The PDK used here is IHP SG13G2 with a modified .lib file: the timing, capacitance and power values were changed, while the .lef, .gds and wire RC files are unchanged. All results below are for the modified .lib, and differ from what the original PDK gives.

[src/rtl/spi_ram_arb_pkg.sv]
// -----------------------------------------------------------------------------
// spi_ram_arb_pkg
// Shared definitions for the two-requester SPI RAM arbiter:
//   - default width/timeout constants
//   - RAM command control codes (top two bits of ram_din)
//   - FSM state encoding
// -----------------------------------------------------------------------------
package spi_ram_arb_pkg;

   localparam int DEF_ADDR_SIZE      = 8;
   localparam int DEF_MEM_WIDTH      = 8;
   localparam int DEF_TIMEOUT_CYCLES = 15;

   typedef enum logic [1:0] {
      WR_ADDR = 2'b00,
      WR_DATA = 2'b01,
      RD_ADDR = 2'b10,
      RD_DATA = 2'b11
   } ctrl_e;

   typedef enum logic [1:0] {
      S_IDLE    = 2'd0,
      S_ADDR    = 2'd1,
      S_DATA    = 2'd2,
      S_WAIT_RD = 2'd3
   } state_e;

endpackage

[src/rtl/rr_arbiter_2.sv]
// -----------------------------------------------------------------------------
// rr_arbiter_2
// Two-way round-robin selector. Holds the index of the requester granted
// last; when both request, the other one wins. After reset the pointer
// says "requester 1 was last", so requester 0 has priority.
// Ports:
//   clk, rst_n    clock, async active-low reset
//   req_i[1:0]    live request lines
//   gnt_valid_i   a grant is being issued this cycle (pointer update strobe)
//   gnt_idx_i     index of the requester being granted
//   any_o         at least one request is present
//   winner_o      index of the selected requester (valid when any_o)
// -----------------------------------------------------------------------------
module rr_arbiter_2
   import spi_ram_arb_pkg::*;
(
   input  logic       clk,
   input  logic       rst_n,
   input  logic [1:0] req_i,
   input  logic       gnt_valid_i,
   input  logic       gnt_idx_i,
   output logic       any_o,
   output logic       winner_o
);

   logic last_q, last_d;

   always_comb begin
      last_d = last_q;
      if (gnt_valid_i) begin
         last_d = gnt_idx_i;
      end
   end

   always_ff @(posedge clk or negedge rst_n) begin
      if (!rst_n) begin
         last_q <= 1'b1;
      end else begin
         last_q <= last_d;
      end
   end

   always_comb begin
      any_o    = |req_i;
      winner_o = 1'b0;
      case (req_i)
         2'b01:   winner_o = 1'b0;
         2'b10:   winner_o = 1'b1;
         2'b11:   winner_o = ~last_q;
         default: winner_o = 1'b0;
      endcase
   end

endmodule

[src/rtl/spi_ram_arbiter.sv]
// -----------------------------------------------------------------------------
// spi_ram_arbiter
// Arbitrates two requesters onto a single serial-RAM command port. Each
// access is two command beats: an address beat then a data beat
// (ram_din = {ctrl[1:0], payload}). Writes complete in the cycle after the
// data beat; reads wait for ram_tx_valid and return ram_dout on rdata.
//
// Handshake: a requester raises req with we/addr/wdata and holds them until
// it sees its one-cycle gnt pulse. done pulses once per access, one-hot by
// requester. If req is still high when the FSM is back in IDLE it is a new
// request.
//
// Optional feature: define SPI_RAM_ARB_TIMEOUT_EN to abandon a read after
// TIMEOUT_CYCLES waiting edges; done and err then pulse together, rdata=0.
// Without it err is tied low and a read waits indefinitely.
//
// Ports:
//   clk, rst_n        clock, async active-low reset
//   req/req_we        per-requester request and write(1)/read(0)
//   req_addr/wdata    per-requester address and write data
//   gnt, done         one-hot grant / completion pulses
//   rdata, err        read data (held), timeout flag
//   ram_din           RAM command, ram_rx_valid its strobe
//   ram_dout          RAM read data, ram_tx_valid its strobe
//   dbg_state_o       current FSM state for observation
// -----------------------------------------------------------------------------
module spi_ram_arbiter
   import spi_ram_arb_pkg::*;
#(
   parameter int ADDR_SIZE      = DEF_ADDR_SIZE,
   parameter int MEM_WIDTH      = DEF_MEM_WIDTH,
   parameter int TIMEOUT_CYCLES = DEF_TIMEOUT_CYCLES
) (
   input  logic                                clk,
   input  logic                                rst_n,
   input  logic [1:0]                          req,
   input  logic [1:0]                          req_we,
   input  logic [1:0][ADDR_SIZE-1:0]           req_addr,
   input  logic [1:0][MEM_WIDTH-1:0]           req_wdata,
   output logic [1:0]                          gnt,
   output logic [1:0]                          done,
   output logic [MEM_WIDTH-1:0]                rdata,
   output logic                                err,
   output logic [MEM_WIDTH+1:0]                ram_din,
   output logic                                ram_rx_valid,
   input  logic [MEM_WIDTH-1:0]                ram_dout,
   input  logic                                ram_tx_valid,
   output logic [1:0]                          dbg_state_o
);

   localparam logic [1:0] IDLE    = S_IDLE;
   localparam logic [1:0] ADDR    = S_ADDR;
   localparam logic [1:0] DATA    = S_DATA;
   localparam logic [1:0] WAIT_RD = S_WAIT_RD;

   logic [1:0]           state_q, state_d;
   logic                 winner_q, winner_d;
   logic                 we_q, we_d;
   logic [ADDR_SIZE-1:0] addr_q, addr_d;
   logic [MEM_WIDTH-1:0] wdata_q, wdata_d;
   logic [1:0]           done_q, done_d;
   logic [MEM_WIDTH-1:0] rdata_q, rdata_d;
   logic                 err_q, err_d;
   logic                 arb_any, arb_winner;
   logic [1:0]           winner_oh;
   logic                 timeout_hit;
   logic [1:0]           ctrl;

   assign winner_oh = winner_q ? 2'b10 : 2'b01;

   // The pointer moves when the grant is actually presented (ADDR cycle).
   rr_arbiter_2 u_rr (
      .clk         (clk),
      .rst_n       (rst_n),
      .req_i       (req),
      .gnt_valid_i (state_q == ADDR),
      .gnt_idx_i   (winner_q),
      .any_o       (arb_any),
      .winner_o    (arb_winner)
   );

`ifdef SPI_RAM_ARB_TIMEOUT_EN
   localparam int CNT_W = $clog2(TIMEOUT_CYCLES + 1);
   logic [CNT_W-1:0] cnt_q, cnt_d;

   // Counts waiting edges; the TIMEOUT_CYCLES-th edge without data fires.
   assign timeout_hit = (state_q == WAIT_RD) && !ram_tx_valid &&
                        (cnt_q == CNT_W'(TIMEOUT_CYCLES - 1));

   always_comb begin
      cnt_d = '0;
      if ((state_q == WAIT_RD) && !ram_tx_valid && !timeout_hit) begin
         cnt_d = cnt_q + 1'b1;
      end
   end

   always_ff @(posedge clk or negedge rst_n) begin
      if (!rst_n) begin
         cnt_q <= '0;
      end else begin
         cnt_q <= cnt_d;
      end
   end
`else
   assign timeout_hit = 1'b0;
`endif

   always_comb begin
      state_d  = state_q;
      winner_d = winner_q;
      we_d     = we_q;
      addr_d   = addr_q;
      wdata_d  = wdata_q;
      done_d   = 2'b00;
      rdata_d  = rdata_q;
      err_d    = 1'b0;
      case (state_q)
         IDLE: begin
            if (arb_any) begin
               winner_d = arb_winner;
               we_d     = req_we[arb_winner];
               addr_d   = req_addr[arb_winner];
               wdata_d  = req_wdata[arb_winner];
               state_d  = ADDR;
            end
         end
         ADDR: state_d = DATA;
         DATA: begin
            if (we_q) begin
               done_d  = winner_oh;
               state_d = IDLE;
            end else begin
               state_d = WAIT_RD;
            end
         end
         WAIT_RD: begin
            if (ram_tx_valid) begin
               rdata_d = ram_dout;
               done_d  = winner_oh;
               state_d = IDLE;
            end else if (timeout_hit) begin
               rdata_d = '0;
               done_d  = winner_oh;
               err_d   = 1'b1;
               state_d = IDLE;
            end
         end
         default: state_d = IDLE;
      endcase
   end

   always_ff @(posedge clk or negedge rst_n) begin
      if (!rst_n) begin
         state_q  <= IDLE;
         winner_q <= 1'b0;
         we_q     <= 1'b0;
         addr_q   <= '0;
         wdata_q  <= '0;
         done_q   <= 2'b00;
         rdata_q  <= '0;
         err_q    <= 1'b0;
      end else begin
         state_q  <= state_d;
         winner_q <= winner_d;
         we_q     <= we_d;
         addr_q   <= addr_d;
         wdata_q  <= wdata_d;
         done_q   <= done_d;
         rdata_q  <= rdata_d;
         err_q    <= err_d;
      end
   end

   // Command beats are a pure decode of registered state, so they drop to
   // zero as soon as reset asserts.
   always_comb begin
      gnt          = 2'b00;
      ram_rx_valid = 1'b0;
      ram_din      = '0;
      ctrl         = WR_ADDR;
      case (state_q)
         ADDR: begin
            gnt          = winner_oh;
            ram_rx_valid = 1'b1;
            ctrl         = we_q ? WR_ADDR : RD_ADDR;
            ram_din      = {ctrl, MEM_WIDTH'(addr_q)};
         end
         DATA: begin
            ram_rx_valid = 1'b1;
            ctrl         = we_q ? WR_DATA : RD_DATA;
            ram_din      = {ctrl, (we_q ? wdata_q : {MEM_WIDTH{1'b0}})};
         end
         default: begin
            gnt = 2'b00;
         end
      endcase
   end

   assign done        = done_q;
   assign rdata       = rdata_q;
   assign err         = err_q;
   assign dbg_state_o = state_q;

endmodule
[config.mk]
export PLATFORM = ihp-sg13g2
export DESIGN_NAME = spi_ram_arbiter
export DESIGN_NICKNAME = d
export VERILOG_FILES = /design/src/rtl/spi_ram_arb_pkg.sv /design/src/rtl/rr_arbiter_2.sv /design/src/rtl/spi_ram_arbiter.sv
export SDC_FILE = /design/constraint.sdc
export NUM_CORES = 1
export LEC_CHECK = 0
export ABC_AREA = 0
export BUFFER_PORTS_ARGS = -buffer_cell sg13g2_buf_2
export CAP_MARGIN = 10
export CORE_MARGIN = 18
export CORE_UTILIZATION = 39
export DETAILED_ROUTE_END_ITERATION = 6
export LIB_FILES = /design/modified/sg13g2_stdcell_typ_1p20V_25C.lib
export PLACE_DENSITY = 0.71
export SYNTH_ARGS = -nofsm -noshare
export SYNTH_HDL_FRONTEND = slang
export SYNTH_SLANG_ARGS = --single-unit
[constraint.sdc]
create_clock -name clk -period 1.7 [get_ports clk]
set_input_delay 0.425 -clock clk [delete_from_list [all_inputs] [get_ports clk]]
set_output_delay 0.425 -clock clk [all_outputs]
set_load 0.02 [all_outputs]
[ihp-sg13g2_excerpts/config.mk]
# Excerpt of ihp-sg13g2/config.mk
# The design's config.mk overrides what is set with ?=.
export DONT_USE_CELLS += \
sg13g2_lgcp_1 \
sg13g2_sighold \
sg13g2_slgcp_1 \
sg13g2_dfrbp_2
export CORE_MARGIN ?= 17.5
export PLACE_DENSITY ?= 0.65
export MIN_ROUTING_LAYER    ?= Metal2
export MAX_ROUTING_LAYER    ?= Metal5
[ihp-sg13g2_excerpts/tech.lef]
# Excerpt of ihp-sg13g2/lef/sg13g2_tech.lef
LAYER Metal2
  TYPE ROUTING ;
  DIRECTION VERTICAL ;
  PITCH 0.48 ;
  WIDTH 0.20 ;
END Metal2
LAYER Metal3
  TYPE ROUTING ;
  DIRECTION HORIZONTAL ;
  PITCH 0.42 ;
  WIDTH 0.20 ;
END Metal3
LAYER Metal4
  TYPE ROUTING ;
  DIRECTION VERTICAL ;
  PITCH 0.48 ;
  WIDTH 0.20 ;
END Metal4
LAYER Metal5
  TYPE ROUTING ;
  DIRECTION HORIZONTAL ;
  PITCH 0.42 ;
  WIDTH 0.20 ;
END Metal5
# Excerpt of ihp-sg13g2/lef/sg13g2_stdcell.lef
SITE CoreSite
  CLASS CORE ;
  SIZE 0.48 BY 3.78 ;
END CoreSite
[ihp-sg13g2_excerpts/setRC.tcl]
# Excerpt of ihp-sg13g2/setRC.tcl
# Resistance in kohm and capacitance in pF, per um of wire. Final timing uses extracted values instead.
set_layer_rc -layer Metal2 -resistance 2.53519E-03 -capacitance 1.69121E-04
set_layer_rc -layer Metal3 -resistance 1.54329E-03 -capacitance 1.82832E-04
set_layer_rc -layer Metal4 -resistance 6.31424E-04 -capacitance 1.66454E-04
set_layer_rc -layer Metal5 -resistance 6.84051E-04 -capacitance 8.57431E-05
set_wire_rc -signal -resistance 2.07259E-03 -capacitance 1.73072E-04
set_wire_rc -clock -resistance 2.48603E-03 -capacitance 1.44812E-04
[ihp-sg13g2_excerpts/modified/cells.lib]
/* Modified .lib (not the original IHP SG13G2 values) */
/* Excerpt of the modified library that the flow read. Cells: for some kinds of gate, the type with
   the most total area after synthesis (run 1). It also covers part of the worst setup path after
   layout (run 1). Delay tables are given for some arcs of that path, cut to the rows and columns
   near its slews and loads. Further tables are examples, with their first few index points only.
   Other cells, attributes and tables are omitted. */
/* /design/modified/sg13g2_stdcell_typ_1p20V_25C.lib (modified) */
library (sg13g2_stdcell_typ_1p20V_25C) {
  delay_model : table_lookup;
  capacitive_load_unit (1,pf);
  leakage_power_unit : "1pW";
  time_unit : "1ns";
  voltage_unit : "1V";
  nom_voltage : 1.2;
  power_lut_template (POWER_7x7ds1) {
    variable_1 : input_transition_time;
    variable_2 : total_output_net_capacitance;
  }
  lu_table_template (TIMING_DELAY_7x7ds1) {
    variable_1 : input_net_transition;
    variable_2 : total_output_net_capacitance;
  }
  power_lut_template (passive_POWER_7x1ds1) {
    variable_1 : input_transition_time;
  }
  cell (sg13g2_a221oi_1) {
    area : 14.5152;
    cell_leakage_power : 252.57;
    pin (Y) {
      direction : "output";
      function : "!((A1*A2)+(B1*B2)+C1)";
      max_capacitance : 0.3;
      timing () {
        related_pin : "A1";
        timing_sense : negative_unate;
        timing_type : combinational;
        cell_rise (TIMING_DELAY_7x7ds1) {
          index_1 ("0.0186, 0.0966");
          index_2 ("0.001, 0.0234");
          values ( \
            "0.107858, 0.310424", \
            "0.136488, 0.341178" \
          );
        }
      }
      internal_power () {
        related_pin : "C1";
        rise_power (POWER_7x7ds1) {
          index_1 ("0.0186, 0.0966");
          index_2 ("0.001, 0.0234, 0.039");
          values ( \
            "0.00292143, 0.00316638, 0.00316719", \
            "0.00280911, 0.00297904, 0.00300615" \
          );
        }
      }
    }
    pin (A1) {
      direction : "input";
      capacitance : 0.00296655;
    }
    pin (A2) {
      direction : "input";
      capacitance : 0.00300247;
    }
    pin (B1) {
      direction : "input";
      capacitance : 0.00292453;
    }
    pin (B2) {
      direction : "input";
      capacitance : 0.00302059;
    }
    pin (C1) {
      direction : "input";
      capacitance : 0.0028559;
    }
  }
  cell (sg13g2_and2_1) {
    area : 9.072;
    cell_leakage_power : 206.415;
    pin (X) {
      direction : "output";
      function : "(A*B)";
      max_capacitance : 0.3;
      timing () {
        related_pin : "A";
        timing_sense : positive_unate;
        timing_type : combinational;
        cell_rise (TIMING_DELAY_7x7ds1) {
          index_1 ("0.0186, 0.0966");
          index_2 ("0.001, 0.0234, 0.039");
          values ( \
            "0.115358, 0.235043, 0.311086", \
            "0.171368, 0.292746, 0.368657" \
          );
        }
      }
    }
    pin (A) {
      direction : "input";
      capacitance : 0.00205947;
    }
    pin (B) {
      direction : "input";
      capacitance : 0.00205426;
    }
  }
  cell (sg13g2_buf_1) {
    area : 7.2576;
    cell_leakage_power : 218.428;
    pin (X) {
      direction : "output";
      function : "A";
      max_capacitance : 0.3;
      timing () {
        related_pin : "A";
        timing_sense : positive_unate;
        timing_type : combinational;
        cell_fall (TIMING_DELAY_7x7ds1) {
          index_1 ("0.174, 0.3294");
          index_2 ("0.0234, 0.039");
          values ( \
            "0.152022, 0.184625", \
            "0.180968, 0.213483" \
          );
        }
      }
    }
    pin (A) {
      direction : "input";
      capacitance : 0.00217285;
    }
  }
  cell (sg13g2_buf_2) {
    area : 9.072;
    pin (X) {
      direction : "output";
      function : "A";
      max_capacitance : 0.6;
      timing () {
        related_pin : "A";
        timing_sense : positive_unate;
        timing_type : combinational;
        cell_rise (TIMING_DELAY_7x7ds1) {
          index_1 ("0.0966, 0.174");
          index_2 ("0.001, 0.0468");
          values ( \
            "0.0869628, 0.153192", \
            "0.109492, 0.177099" \
          );
        }
      }
    }
    pin (A) {
      direction : "input";
      capacitance : 0.00251449;
    }
  }
  cell (sg13g2_dfrbpq_1) {
    area : 48.9888;
    cell_leakage_power : 1031.24;
    pin (Q) {
      direction : "output";
      function : "IQ";
      max_capacitance : 0.3;
      timing () {
        related_pin : "CLK";
        timing_sense : non_unate;
        timing_type : rising_edge;
        cell_fall (TIMING_DELAY_7x7ds1) {
          index_1 ("0.0186, 0.0966");
          index_2 ("0.001, 0.0234");
          values ( \
            "0.23297, 0.315768", \
            "0.28976, 0.372748" \
          );
        }
      }
    }
    pin (CLK) {
      direction : "input";
      capacitance : 0.00204956;
      internal_power () {
        rise_power (passive_POWER_7x1ds1) {
          index_1 ("0.0186, 0.0966, 0.174");
          values ( \
            "0.0141399, 0.0136454, 0.0136792" \
          );
        }
      }
    }
    pin (D) {
      direction : "input";
      capacitance : 0.00105052;
    }
    pin (RESET_B) {
      direction : "input";
      capacitance : 0.00376413;
    }
    ff (IQ,IQN) {
      clear : "RESET_B'";
      clocked_on : "CLK";
      next_state : "D";
    }
  }
  cell (sg13g2_inv_1) {
    area : 5.4432;
    cell_leakage_power : 58.593;
    pin (Y) {
      direction : "output";
      function : "!(A)";
      max_capacitance : 0.3;
      timing () {
        related_pin : "A";
        timing_sense : negative_unate;
        timing_type : combinational;
        cell_rise (TIMING_DELAY_7x7ds1) {
          index_1 ("0.0186, 0.0966, 0.174");
          index_2 ("0.001, 0.0234");
          values ( \
            "0.0203591, 0.0840479", \
            "0.0394351, 0.126105", \
            "0.0489647, 0.15942" \
          );
        }
      }
    }
    pin (A) {
      direction : "input";
      capacitance : 0.00266673;
    }
  }
  cell (sg13g2_mux2_1) {
    area : 18.144;
    cell_leakage_power : 295.607;
    pin (X) {
      direction : "output";
      function : "(!S*A0)+(S*A1)";
      max_capacitance : 0.3;
      timing () {
        related_pin : "A0";
        timing_sense : positive_unate;
        timing_type : combinational;
        cell_rise (TIMING_DELAY_7x7ds1) {
          index_1 ("0.0186, 0.0966");
          index_2 ("0.001, 0.0234");
          values ( \
            "0.0972031, 0.184091", \
            "0.140898, 0.228195" \
          );
        }
      }
    }
    pin (A0) {
      direction : "input";
      capacitance : 0.00250249;
    }
    pin (A1) {
      direction : "input";
      capacitance : 0.00259615;
    }
    pin (S) {
      direction : "input";
      capacitance : 0.00454528;
    }
  }
  cell (sg13g2_nand2_1) {
    area : 7.2576;
    pin (Y) {
      direction : "output";
      function : "!(A*B)";
      max_capacitance : 0.3;
      timing () {
        related_pin : "B";
        timing_sense : negative_unate;
        timing_type : combinational;
        cell_fall (TIMING_DELAY_7x7ds1) {
          index_1 ("0.0186, 0.0966, 0.174");
          index_2 ("0.001, 0.0234, 0.039");
          values ( \
            "0.0371646, 0.135866, 0.203371", \
            "0.0632761, 0.174964, 0.2433", \
            "0.0784095, 0.208141, 0.279842" \
          );
        }
      }
    }
    pin (A) {
      direction : "input";
      capacitance : 0.00242418;
    }
    pin (B) {
      direction : "input";
      capacitance : 0.00250162;
    }
  }
  cell (sg13g2_nand3b_1) {
    area : 12.7008;
    cell_leakage_power : 142.595;
    pin (Y) {
      direction : "output";
      function : "!(!A_N*B*C)";
      max_capacitance : 0.3;
    }
    pin (A_N) {
      direction : "input";
      capacitance : 0.00186695;
    }
    pin (B) {
      direction : "input";
      capacitance : 0.0024974;
    }
    pin (C) {
      direction : "input";
      capacitance : 0.00251147;
    }
  }
  cell (sg13g2_nor2_1) {
    area : 7.2576;
    cell_leakage_power : 163.359;
    pin (Y) {
      direction : "output";
      function : "!(A+B)";
      max_capacitance : 0.3;
      timing () {
        related_pin : "A";
        timing_sense : negative_unate;
        timing_type : combinational;
        cell_rise (TIMING_DELAY_7x7ds1) {
          index_1 ("0.0186, 0.0966");
          index_2 ("0.001, 0.0234");
          values ( \
            "0.04027, 0.166", \
            "0.0629862, 0.195878" \
          );
        }
      }
    }
    pin (A) {
      direction : "input";
      capacitance : 0.00319271;
    }
    pin (B) {
      direction : "input";
      capacitance : 0.00306501;
    }
  }
  cell (sg13g2_o21ai_1) {
    area : 9.072;
    cell_leakage_power : 233.018;
    pin (Y) {
      direction : "output";
      function : "!((A1+A2)*B1)";
      max_capacitance : 0.3;
      timing () {
        related_pin : "A2";
        timing_sense : negative_unate;
        timing_type : combinational;
        cell_rise (TIMING_DELAY_7x7ds1) {
          index_1 ("0.0186, 0.0966, 0.174");
          index_2 ("0.001, 0.0234, 0.039");
          values ( \
            "0.0538051, 0.199055, 0.297837", \
            "0.0808656, 0.231833, 0.330939", \
            "0.0998586, 0.263851, 0.36336" \
          );
        }
      }
      internal_power () {
        related_pin : "B1";
        rise_power (POWER_7x7ds1) {
          index_1 ("0.0186, 0.0966");
          index_2 ("0.001, 0.0234");
          values ( \
            "0.00172614, 0.00224959", \
            "0.00156982, 0.00200902" \
          );
        }
      }
    }
    pin (A1) {
      direction : "input";
      capacitance : 0.00279839;
    }
    pin (A2) {
      direction : "input";
      capacitance : 0.0027727;
    }
    pin (B1) {
      direction : "input";
      capacitance : 0.00266399;
    }
  }
  cell (sg13g2_or2_1) {
    area : 9.072;
    cell_leakage_power : 199.917;
    pin (X) {
      direction : "output";
      function : "(A+B)";
      max_capacitance : 0.3;
      timing () {
        related_pin : "A";
        timing_sense : positive_unate;
        timing_type : combinational;
        cell_rise (TIMING_DELAY_7x7ds1) {
          index_1 ("0.0186, 0.0966, 0.174");
          index_2 ("0.001, 0.0234");
          values ( \
            "0.0682037, 0.148033", \
            "0.113172, 0.193634", \
            "0.142171, 0.223685" \
          );
        }
      }
    }
    pin (A) {
      direction : "input";
      capacitance : 0.00229594;
    }
    pin (B) {
      direction : "input";
      capacitance : 0.00213632;
    }
  }
  cell (sg13g2_tielo) {
    area : 7.2576;
    cell_leakage_power : 78.0948;
    pin (L_LO) {
      direction : "output";
      function : "0";
    }
  }
}
(results with the modified .lib)
# Cells and area after synthesis (run 1), for the excerpt's cell types
synth_cell_usage:
  columns: ["lib_cell", "count", "area_um2"]
  rows:
  - ["dfrbpq_1", 31, 1518.7]
  - ["o21ai_1", 28, 254.0]
  - ["a221oi_1", 17, 246.8]
  - ["and2_1", 19, 172.4]
  - ["mux2_1", 9, 163.3]
  - ["inv_1", 22, 119.8]
  - ["nand3b_1", 8, 101.6]
  - ["buf_1", 11, 79.8]
  - ["buf_2", 4, 36.3]
  - ["nand2_1", 3, 21.8]
  - ["nor2_1", 2, 14.5]
  - ["or2_1", 1, 9.1]
  - ["tielo", 1, 7.3]
  - ["types not in the excerpt (12)", 32, 358.6]
  - ["all cells", 188, 3103.8]

# Cell delays on the worst setup path of the routed design (run 1)
# With extracted wires. A load is pins plus wire; the timer also models wire resistance, so a delay can differ from the table's value at that load.
layout_launch:
  path_kind: "flip-flop to output port"
  launch_clock_arrival_ns: 0.1948
layout_arcs:
  columns: ["lib_cell", "arc", "edge_in_out", "wire_delay_in_ns", "input_slew_ns", "load_pF", "cell_delay_ns", "out_arrival_ns"]
  rows:
  - ["dfrbpq_1", "CLK to Q", "rise to fall", 0.0000, 0.0308, 0.0158, 0.2966, 0.4915]
  - ["inv_1", "A to Y", "fall to rise", 0.0002, 0.0854, 0.0124, 0.0792, 0.5708]
  - ["nand2_1", "B to Y", "rise to fall", 0.0001, 0.0675, 0.0302, 0.1896, 0.7605]
  - ["buf_1", "A to X", "fall to fall", 0.0005, 0.1916, 0.0367, 0.1829, 0.9438]
  - ["o21ai_1", "A2 to Y", "fall to rise", 0.0004, 0.1117, 0.0071, 0.1266, 1.0708]
  - ["buf_2", "A to X", "rise to rise", 0.0001, 0.1044, 0.0232, 0.1213, 1.1922]
layout_path_end:
  t_arrival_ns: 1.1924
  t_required_ns: 1.2750
  setup_slack_ns: 0.0826

(results with the modified .lib)
==> impl_metrics.py, run 1 <==
metrics = {
    "status": {
        "status": "completed",
    },
    "timing": {
        "grt_setup_unrepaired": "false",
        "worst_slew_pin_slew_ns": 0.195,
        "max_slew_margin_pct": 92.2,
        "setup_viol": 0,
        "finalHoldViolations": 0,
        "max_clock_freq_mhz": 618,
        "hold_slack_ns": 0.408,
        "fin_crit_ns": 1.62,
        "min_period_over_period_pct": 95.1,
        "final_max_slew_viol_count": 0,
        "layout_setup_ws_ns": 0.0826,
        "setup-tns-final_ns": 0,
        "fin_skew_ns": 0.00324,
        "drv_fanout": 0,
    },
    "critical_path": {
        "cp_max_fo": 7,
        "crit_required_ns": 1.27,
        "cp.arrival_ns": 1.19,
        "r2r_start": "dbg_state_o[0]$_DFFE_PN0P_",
        "reg2reg_depth": 6,
        "crit_type": "reg -> out",
        "cp-endpoint": "ram_din[4]",
        "worstSetupStartpoint": "dbg_state_o[1]$_DFFE_PN0P_",
        "r2r_slack_ns": 0.37,
        "worstSetupStartpointType": "flip-flop",
        "timing.rr.end": "addr_q[6]$_DFFE_PN0P_",
        "cp-end-kind": "primary output",
    },
    "clock_network": {
        "htree_num_levels": 3,
        "clock-sinks": 31,
        "clockBufferDepth": 2,
        "tritoncts": "built",
        "cts_setup_buffers": 0,
        "clk_pin_slew_worst_paths_ns": 0.03,
        "clockRootBuffer": "buf_4",
        "clock_latency_ns": 0.20,
        "cts_buffers": 9,
    },
    "final_layout": {
        "nFillCells": 454,
        "fin_area_um2": 3920,
        "finalNetCount": 326,
        "layout_common_cells": "72 x buf_2, 31 x dfrbpq_1, 28 x o21ai_1",
        "antenna_cells": 0,
        "drive_gt1_share_pct": 30.2,
        "fin_cells": 278,
        "final_common_cell": "buf_2",
        "area_delta_synth_final_pct": 26.2,
    },
    "yosys": {
        "netlist_area_um2": 3100,
        "ys_ff_latch": 31,
        "yosysWarningCount": 1,
        "syn_inst": 188,
        "ys_seq_area_share_pct": 48.9,
        "ys_types": 25,
        "synth_ff_type": "dfrbpq_1",
        "syn_area_per_cell_um2": 16.5,
        "syn_nets": 235,
    },
    "global_routing": {
        "grtUsagemetal3_pct": 10.7,
        "grt_most_used_layer": "Metal2",
        "use_metal4_pct": 0.0301,
        "grt_pass1_vias": 1746,
        "antenna_found_initial": 0,
        "track_usage_pct": 6.54,
        "overflow": 0,
        "grt_max_degree": 9,
        "grt_pass1_wl_um": 11200,
        "use_metal2_pct": 16.1,
    },
    "route": {
        "drt_wl_total_um": 7160,
        "first_pass_iters": 4,
        "detail-route-antenna-nets": 0,
        "initialDrtViolationCount": 69,
        "viasPerCell": 5.87,
        "vias": 1631,
        "drcViolationCount": 0,
        "wl_per_cell_um": 25.8,
    },
    "die": {
        "start_util_pct": 40.2,
        "rows": 23,
        "fp.coreArea_um2": 7720,
        "die_area_um2": 15700,
        "n_tap_cell": 0,
        "chipHeight_um": 125,
        "die_w_um": 125,
        "io_pins": 73,
    },
    "flow_run": {
        "maxCapViolations": 0,
    },
    "placement": {
        "post-place-ws_ns": 0.251,
        "port-buffer-count": 71,
        "hpwlAfterDp_um": 5950,
        "dp_cells": 268,
        "place_area_um2": 3780,
        "routabilityCongestion": 0.500,
    },
    "power": {
        "p_leak_nw": 377,
        "irDropWorstVdd_v": 0.00466,
        "p_per_area_nw_per_um2": 918,
    },
    "worst_hold_path": {
        "min_path_type": "reg -> reg",
    },
}
-- worst max-delay path, cell delays in order, from the launching register on --
cell and delay (ns):
dfrbpq_1 0.30, inv_1 0.08, nand2_1 0.19, buf_1 0.18, o21ai_1 0.13, buf_2 0.12
-- layout make-up --
class	instances	area (um2)	area share (%)
Multi-Input combinational cell	115	1280	32.8
Sequential cell	31	1520	38.8
Clock buffer	10	138	3.52
Timing Repair Buffer	98	842	21.5
Tie cell	1	7.26	0.185
Inverter	23	127	3.24
-- cells by family (layout without fill, tap and decap cells) --
group	count (synthesis)	in the layout	synth area share, %
AO/OA/AOI/OAI	66	66	23.5
buffers and inverters	41	131	9.53
AND/OR/NAND/NOR	40	40	12.6
flip-flops	31	31	48.9
multiplexers	9	9	5.26
other	1	1	0.234
-- cell usage after synthesis, types with 2 or more instances --
cell	n	area (um2)
and2_1	19	172
a221oi_1	17	247
nand2b_1	2	18.1
nand3b_1	8	102
mux2_1	9	163
a22oi_1	17	184
buf_4	2	29.0
a21oi_1	2	18.1
nand2_1	3	21.8
dfrbpq_1	31	1520
inv_1	22	120
buf_1	11	79.8
a21o_1	2	25.4
nor2_1	2	14.5
o21ai_1	28	254
buf_2	4	36.3
-- layer usage --
metal   routed length (um)  vias up
Metal4                 222        0
Metal1                   -      875
Metal2                3480      709
Metal3                3460       47
Metal5                   0        -
-- per-stage QoR --
stage / utilization [%] / total power (W)
after floorplan: - / 0.00276
after global placement: 48.9 / 0.00319
after detailed placement: 48.9 / 0.00322
after CTS: 50.7 / 0.00362
after global routing: 50.7 / 0.00379
final: 50.7 / 0.00360
-- state kept, by name, summed over array words and instances (netlist names) --
name,cells
done,2
u_rr.last_q,1
winner_q,1
we_q,1
wdata_q,8
dbg_state_o,2
addr_q,8
rdata,8
-- power breakdown --
part	internal (W)	switching, W	total [W]
Sequential	0.00188	0.0000998	0.00198
Clock	0.000245	0.000143	0.000388
Combinational	0.000543	0.000687	0.00123
-- worst min-delay path by stage --
stage                                 from                      to  slack, ns  cells past startpoint
global route                   req_addr[4]   addr_q[4]$_DFFE_PN0P_       0.40                      3
global placement    wdata_q[0]$_DFFE_PN0P_  wdata_q[0]$_DFFE_PN0P_       0.39                      2
CTS                           req_wdata[0]  wdata_q[0]$_DFFE_PN0P_       0.40                      3
floorplan           wdata_q[0]$_DFFE_PN0P_  wdata_q[0]$_DFFE_PN0P_       0.37                      2
finish               addr_q[2]$_DFFE_PN0P_   addr_q[2]$_DFFE_PN0P_       0.41                      2
detailed placement   addr_q[1]$_DFFE_PN0P_   addr_q[1]$_DFFE_PN0P_       0.39                      2
-- timing repair --
action                     in CTS  in global routing
hold buffers                    0                  0
setup endpoints to repair       0                  8
gates resized for setup         0                  1
Power figures use the tool's default switching activity.
==> run 2: changes to the inputs <==
--- a/config.mk
+++ b/config.mk
@@ -13,6 +13,7 @@
 export DETAILED_ROUTE_END_ITERATION = 6
 export LIB_FILES = /design/modified/sg13g2_stdcell_typ_1p20V_25C.lib
 export PLACE_DENSITY = 0.71
+export REMOVE_ABC_BUFFERS = 1
 export SYNTH_ARGS = -nofsm -noshare
 export SYNTH_HDL_FRONTEND = slang
 export SYNTH_SLANG_ARGS = --single-unit
(results with the modified .lib)
==> impl_metrics.py, run 2 (synthesis gave the netlist of run 1 again) <==
metrics = {
    "status": {
        "status": "completed",
    },
    "critical_path": {
        "cp-end-kind": "primary output",
        "cp_cell_sequence": "and2_1 > buf_2 > nand3b_1 > o21ai_1 > buf_2",
        "cp.arrival_ns": 1.15,
        "crit_top_cell": "buf_2",
        "crit_required_ns": 1.27,
        "worstSetupStartpointType": "flip-flop",
        "crit_type": "reg -> out",
        "cp_slowest_cell": "dfrbpq_1",
        "r2r_slack_ns": 0.24,
        "critical_path.max_stage_delay_ns": 0.33,
        "cp_max_fo": 8,
    },
    "placement": {
        "place_area_um2": 3780,
        "port-buffer-count": 71,
        "hpwlAfterDp_um": 5920,
        "routabilityCongestion": 0.504,
    },
    "final_layout": {
        "finalNetCount": 325,
        "layout_common_cells": "72 x buf_2, 31 x dfrbpq_1, 28 x o21ai_1",
        "antenna_cells": 0,
        "area_delta_synth_final_pct": 26.1,
        "fin_area_um2": 3920,
        "drive_gt1_share_pct": 30.3,
        "final_common_cell": "buf_2",
    },
    "clock_network": {
        "clockRootBuffer": "buf_4",
        "cts_buffers": 9,
        "clockBufferDepth": 2,
        "cts_setup_buffers": 0,
        "clock-sinks": 31,
        "clk_pin_slew_worst_paths_ns": 0.03,
        "cts_resized": 0,
        "postCtsHoldBufs": 0,
        "htree_num_levels": 3,
        "tritoncts": "built",
        "clock_latency_ns": 0.20,
    },
    "timing": {
        "hold_slack_ns": 0.402,
        "final_max_slew_viol_count": 0,
        "setup_viol": 0,
        "min_period_over_period_pct": 92.8,
        "max_clock_freq_mhz": 634,
        "setup-tns-final_ns": 0,
        "worst_slew_pin_slew_ns": 0.403,
        "finalHoldViolations": 0,
        "fin_skew_ns": 0.00339,
        "grt_setup_unrepaired": "false",
        "drv_fanout": 0,
        "max_slew_margin_pct": 83.9,
        "fin_crit_ns": 1.58,
    },
    "die": {
        "n_tap_cell": 0,
        "fp.coreArea_um2": 7720,
        "chipHeight_um": 125,
        "rows": 23,
        "die_w_um": 125,
        "io_pins": 73,
        "start_util_pct": 40.2,
        "die_area_um2": 15700,
    },
    "route": {
        "detail-route-antenna-nets": 0,
        "wl_metal2_um": 3730,
        "drcViolationCount": 0,
        "drt_wl_total_um": 7460,
        "first_pass_iters": 4,
        "top_layer": "Metal4",
        "viasPerCell": 5.86,
        "vias": 1623,
        "wl_metal4_um": 68,
        "wl_per_cell_um": 26.9,
        "initialDrtViolationCount": 87,
        "wl_metal3_um": 3660,
    },
    "worst_hold_path": {
        "min_path_type": "in -> reg",
    },
    "global_routing": {
        "antenna_found_initial": 0,
        "grt_max_degree": 9,
        "track_usage_pct": 6.70,
        "grt_pass1_vias": 1781,
        "grt_pass1_wl_um": 11300,
        "overflow": 0,
    },
    "power": {
        "finalPower_w": 0.00362,
        "p_leak_nw": 372,
        "irDropWorstVdd_v": 0.00903,
        "p_per_area_nw_per_um2": 924,
    },
    "flow_run": {
        "maxCapViolations": 0,
    },
}
[run 2: changes by cell type in the layout (fill, tap and decap cells not counted)]
cell | before | now
buf_1 | 27 | 25
and2_1 | 18 | 19
and2_2 | 1 | 0
buf_4 | 9 | 10
[run 2: critical path: cells and delay by family, from the launching register on]
family | cells | cell delay (ns)
DFF | 1 | 0.33
AOI/OAI and AO/OA | 1 | 0.06
and+or+nand+nor | 2 | 0.32
buffers and inverters | 2 | 0.24
[run 2: metal layers]
layer | vias up | GRT usage, %
Metal1 | 875 | -
Metal3 | 23 | 11.4
Metal4 | 0 | 0.0602
Metal5 | - | 0
Metal2 | 725 | 15.9
[run 2: metrics by stage]
step | worst slack [ns] | std cells | util, %
finish | 0.123 | 277 | 50.7
floorplan | 0.227 | 170 | -
CTS | 0.0384 | 277 | 50.7
global placement | 0.283 | 267 | 48.9
detailed placement | 0.252 | 267 | 48.9
global route | 0.0128 | 277 | 50.7
[run 2: worst paths after layout]
path / startpoint / end / cells after the start
setup / recovery: we_q$_DFFE_PN0P_ / ram_din[0] / 5
hold / removal: req_addr[6] / addr_q[6]$_DFFE_PN0P_ / 3
setup reg to reg: dbg_state_o[0]$_DFFE_PN0P_ / wdata_q[6]$_DFFE_PN0P_ / 5
hold reg to reg: wdata_q[4]$_DFFE_PN0P_ / wdata_q[4]$_DFFE_PN0P_ / 2
max in group asynchronous: rst_n / done[0]$_DFF_PN0_ / 3
min in group asynchronous: rst_n / addr_q[7]$_DFFE_PN0P_ / 1
[run 2: power breakdown]
part | switching [W] | internal, W
sequential | 0.000102 | 0.00188
combinational | 0.000682 | 0.000551
clock | 0.000157 | 0.000245
[run 2: area by class of cell]
| type | instances | area (um2) |
|---|---|---|
| Clock buffer | 10 | 138 |
| Fill cell | 469 | 3800 |
| Inverter | 23 | 127 |
| Multi-Input combinational cell | 115 | 1280 |
| Sequential cell | 31 | 1520 |
| Tie cell | 1 | 7.26 |
| Timing Repair Buffer | 97 | 842 |
==> run 3: changes to the inputs <==
--- a/config.mk
+++ b/config.mk
@@ -8,11 +8,14 @@
 export ABC_AREA = 0
 export BUFFER_PORTS_ARGS = -buffer_cell sg13g2_buf_2
 export CAP_MARGIN = 10
+export CELL_PAD_IN_SITES_DETAIL_PLACEMENT = 1
+export CELL_PAD_IN_SITES_GLOBAL_PLACEMENT = 1
 export CORE_MARGIN = 18
-export CORE_UTILIZATION = 39
+export CORE_UTILIZATION = 38
+export CTS_CLUSTER_SIZE = 4
 export DETAILED_ROUTE_END_ITERATION = 6
 export LIB_FILES = /design/modified/sg13g2_stdcell_typ_1p20V_25C.lib
-export PLACE_DENSITY = 0.71
+export PLACE_DENSITY = 0.86
 export REMOVE_ABC_BUFFERS = 1
 export SYNTH_ARGS = -nofsm -noshare
 export SYNTH_HDL_FRONTEND = slang
==> constraint.sdc (replaced) <==
create_clock -name clk -period 1.8 [get_ports clk]
set_input_delay 0.45 -clock clk [delete_from_list [all_inputs] [get_ports clk]]
set_output_delay 0.45 -clock clk [all_outputs]
set_load 0.02 [all_outputs]
(results with the modified .lib)
==> impl_metrics.py, run 3 (synthesis gave the netlist of run 1 again) <==
metrics = {
    "status": {
        "status": "completed",
    },
    "global_routing": {
        "grt_max_degree": 9,
        "antenna_found_initial": 0,
        "overflow": 0,
        "grt_pass1_wl_um": 12500,
        "grt_pass1_vias": 1798,
        "track_usage_pct": 7.36,
    },
    "timing": {
        "fin_crit_ns": 1.67,
        "setup-tns-final_ns": 0,
        "max_slew_margin_pct": 82.8,
        "max_clock_freq_mhz": 598,
        "min_period_over_period_pct": 93.0,
        "drv_fanout": 0,
        "grt_setup_unrepaired": "false",
        "fin_skew_ns": 0.00251,
        "setup_viol": 0,
        "finalHoldViolations": 0,
        "worst_slew_pin_slew_ns": 0.432,
        "final_max_slew_viol_count": 0,
    },
    "clock_network": {
        "postCtsHoldBufs": 0,
        "clk_pin_slew_worst_paths_ns": 0.03,
        "cts_buffers": 9,
        "clockBufferDepth": 2,
        "cts_setup_buffers": 0,
        "clock-sinks": 31,
        "htree_num_levels": 3,
        "clock_latency_ns": 0.20,
        "clockRootBuffer": "buf_4",
        "tritoncts": "built",
    },
    "placement": {
        "hpwlAfterDp_um": 6590,
        "port-buffer-count": 71,
        "routabilityCongestion": 0.512,
    },
    "die": {
        "n_tap_cell": 0,
        "io_pins": 73,
        "chipHeight_um": 126,
        "rows": 23,
        "die_area_um2": 16000,
        "start_util_pct": 39.8,
        "die_w_um": 126,
        "fp.coreArea_um2": 7800,
    },
    "critical_path": {
        "cp.arrival_ns": 1.22,
        "r2r_start": "dbg_state_o[0]$_DFFE_PN0P_",
        "worstSetupStartpointType": "flip-flop",
        "r2r_slack_ns": 0.32,
        "cp_max_fo": 8,
        "timing.rr.end": "wdata_q[7]$_DFFE_PN0P_",
        "crit_required_ns": 1.35,
        "crit_type": "reg -> out",
        "reg2reg_depth": 6,
        "cp-end-kind": "primary output",
    },
    "final_layout": {
        "final_util_pct": 50.1,
        "finalNetCount": 325,
        "layout_common_cells": "71 x buf_2, 31 x dfrbpq_1, 28 x o21ai_1",
        "nFillCells": 588,
        "antenna_cells": 0,
        "drive_gt1_share_pct": 30.0,
        "final_common_cell": "buf_2",
        "area_delta_synth_final_pct": 25.9,
    },
    "route": {
        "viasPerCell": 5.85,
        "drt_wl_total_um": 8160,
        "wl_per_cell_um": 29.4,
        "vias": 1621,
        "detail-route-antenna-nets": 0,
        "initialDrtViolationCount": 101,
        "first_pass_iters": 4,
        "drcViolationCount": 0,
    },
    "flow_run": {
        "maxCapViolations": 0,
    },
    "power": {
        "irDropWorstVdd_v": 0.00610,
        "p_sw_w": 0.000913,
        "switching_share_pct": 26.6,
        "p_per_area_nw_per_um2": 878,
        "pwr-share-comb_pct": 34.5,
        "p_seq_share_pct": 54.5,
        "p_leak_nw": 338,
        "power_frac_clock_pct": 11.0,
        "internal-power_w": 0.00252,
    },
    "worst_hold_path": {
        "min_path_type": "reg -> reg",
        "min-delay-start": "addr_q[6]$_DFFE_PN0P_",
        "hold-path-endpoint": "addr_q[6]$_DFFE_PN0P_",
        "holdPathStages": 2,
    },
}
-- run 3: timing repair --
item | 4_1_cts | 5_1_grt
resized for setup | 0 | 1
endpoints found under the hold margin | 0 | 0
setup endpoints to repair | 0 | 8
-- run 3: how the worst max path moves through the flow --
stage / from / endpoint / slack (ns) / cells after the start
after CTS: we_q$_DFFE_PN0P_ / ram_din[3] / 0.001 / 4
after global placement: we_q$_DFFE_PN0P_ / ram_din[3] / 0.33 / 4
final: we_q$_DFFE_PN0P_ / ram_din[3] / 0.13 / 4
after floorplan: dbg_state_o[0]$_DFFE_PN0P_ / ram_din[0] / 0.31 / 2
after global routing: we_q$_DFFE_PN0P_ / ram_din[5] / 0.005 / 4
after detailed placement: we_q$_DFFE_PN0P_ / ram_din[3] / 0.23 / 4
-- run 3: routing by layer --
layer   global-route usage (%)  routed length [um]  vias to the layer above
Metal3                    11.9                3880                       25
Metal2                    18.2                4180                      726
Metal1                       -                   -                      870
Metal4                       0                 102                        0
Metal5                       0                   0                        -
-- run 3: power by group through the flow --
stage	registers (W)	clock network [W]	logic, W
finish	0.00187	0.000378	0.00118
global route	0.00189	0.000414	0.00131
CTS	0.00187	0.000386	0.00120
detailed placement	0.00188	0	0.00119
global placement	0.00187	0	0.00116
floorplan	0.00195	0	0.000570
-- run 3: area by class of cell --
class                      instances  area [um2]  area share [%]
sequential                        31        1520            38.9
multi-input combinational        115        1280            32.9
timing repair buffer              97         833            21.3
clock buffer                      10         138            3.53
tie                                1        7.26           0.186
inverter                          23         127            3.25
-- run 3: stage by stage --
step	hold WS [ns]	instances	total power [W]	instance area (um2)	setup slack, ns
2_1_floorplan	0.374	170	0.00252	2940	0.306
5_1_grt	0.418	277	0.00361	3910	0.00454
3_5_place_dp	0.393	267	0.00307	3770	0.233
4_1_cts	0.408	277	0.00345	3910	0.00104
6_report	0.404	277	0.00343	3910	0.127
3_3_place_gp	0.390	267	0.00303	3770	0.327
-- run 3: critical path, stage by stage (launching register included) --
cell and delay [ns]:
dfrbpq_1 0.32, and2_2 0.38, nand3b_1 0.14, o21ai_1 0.06, buf_2 0.12
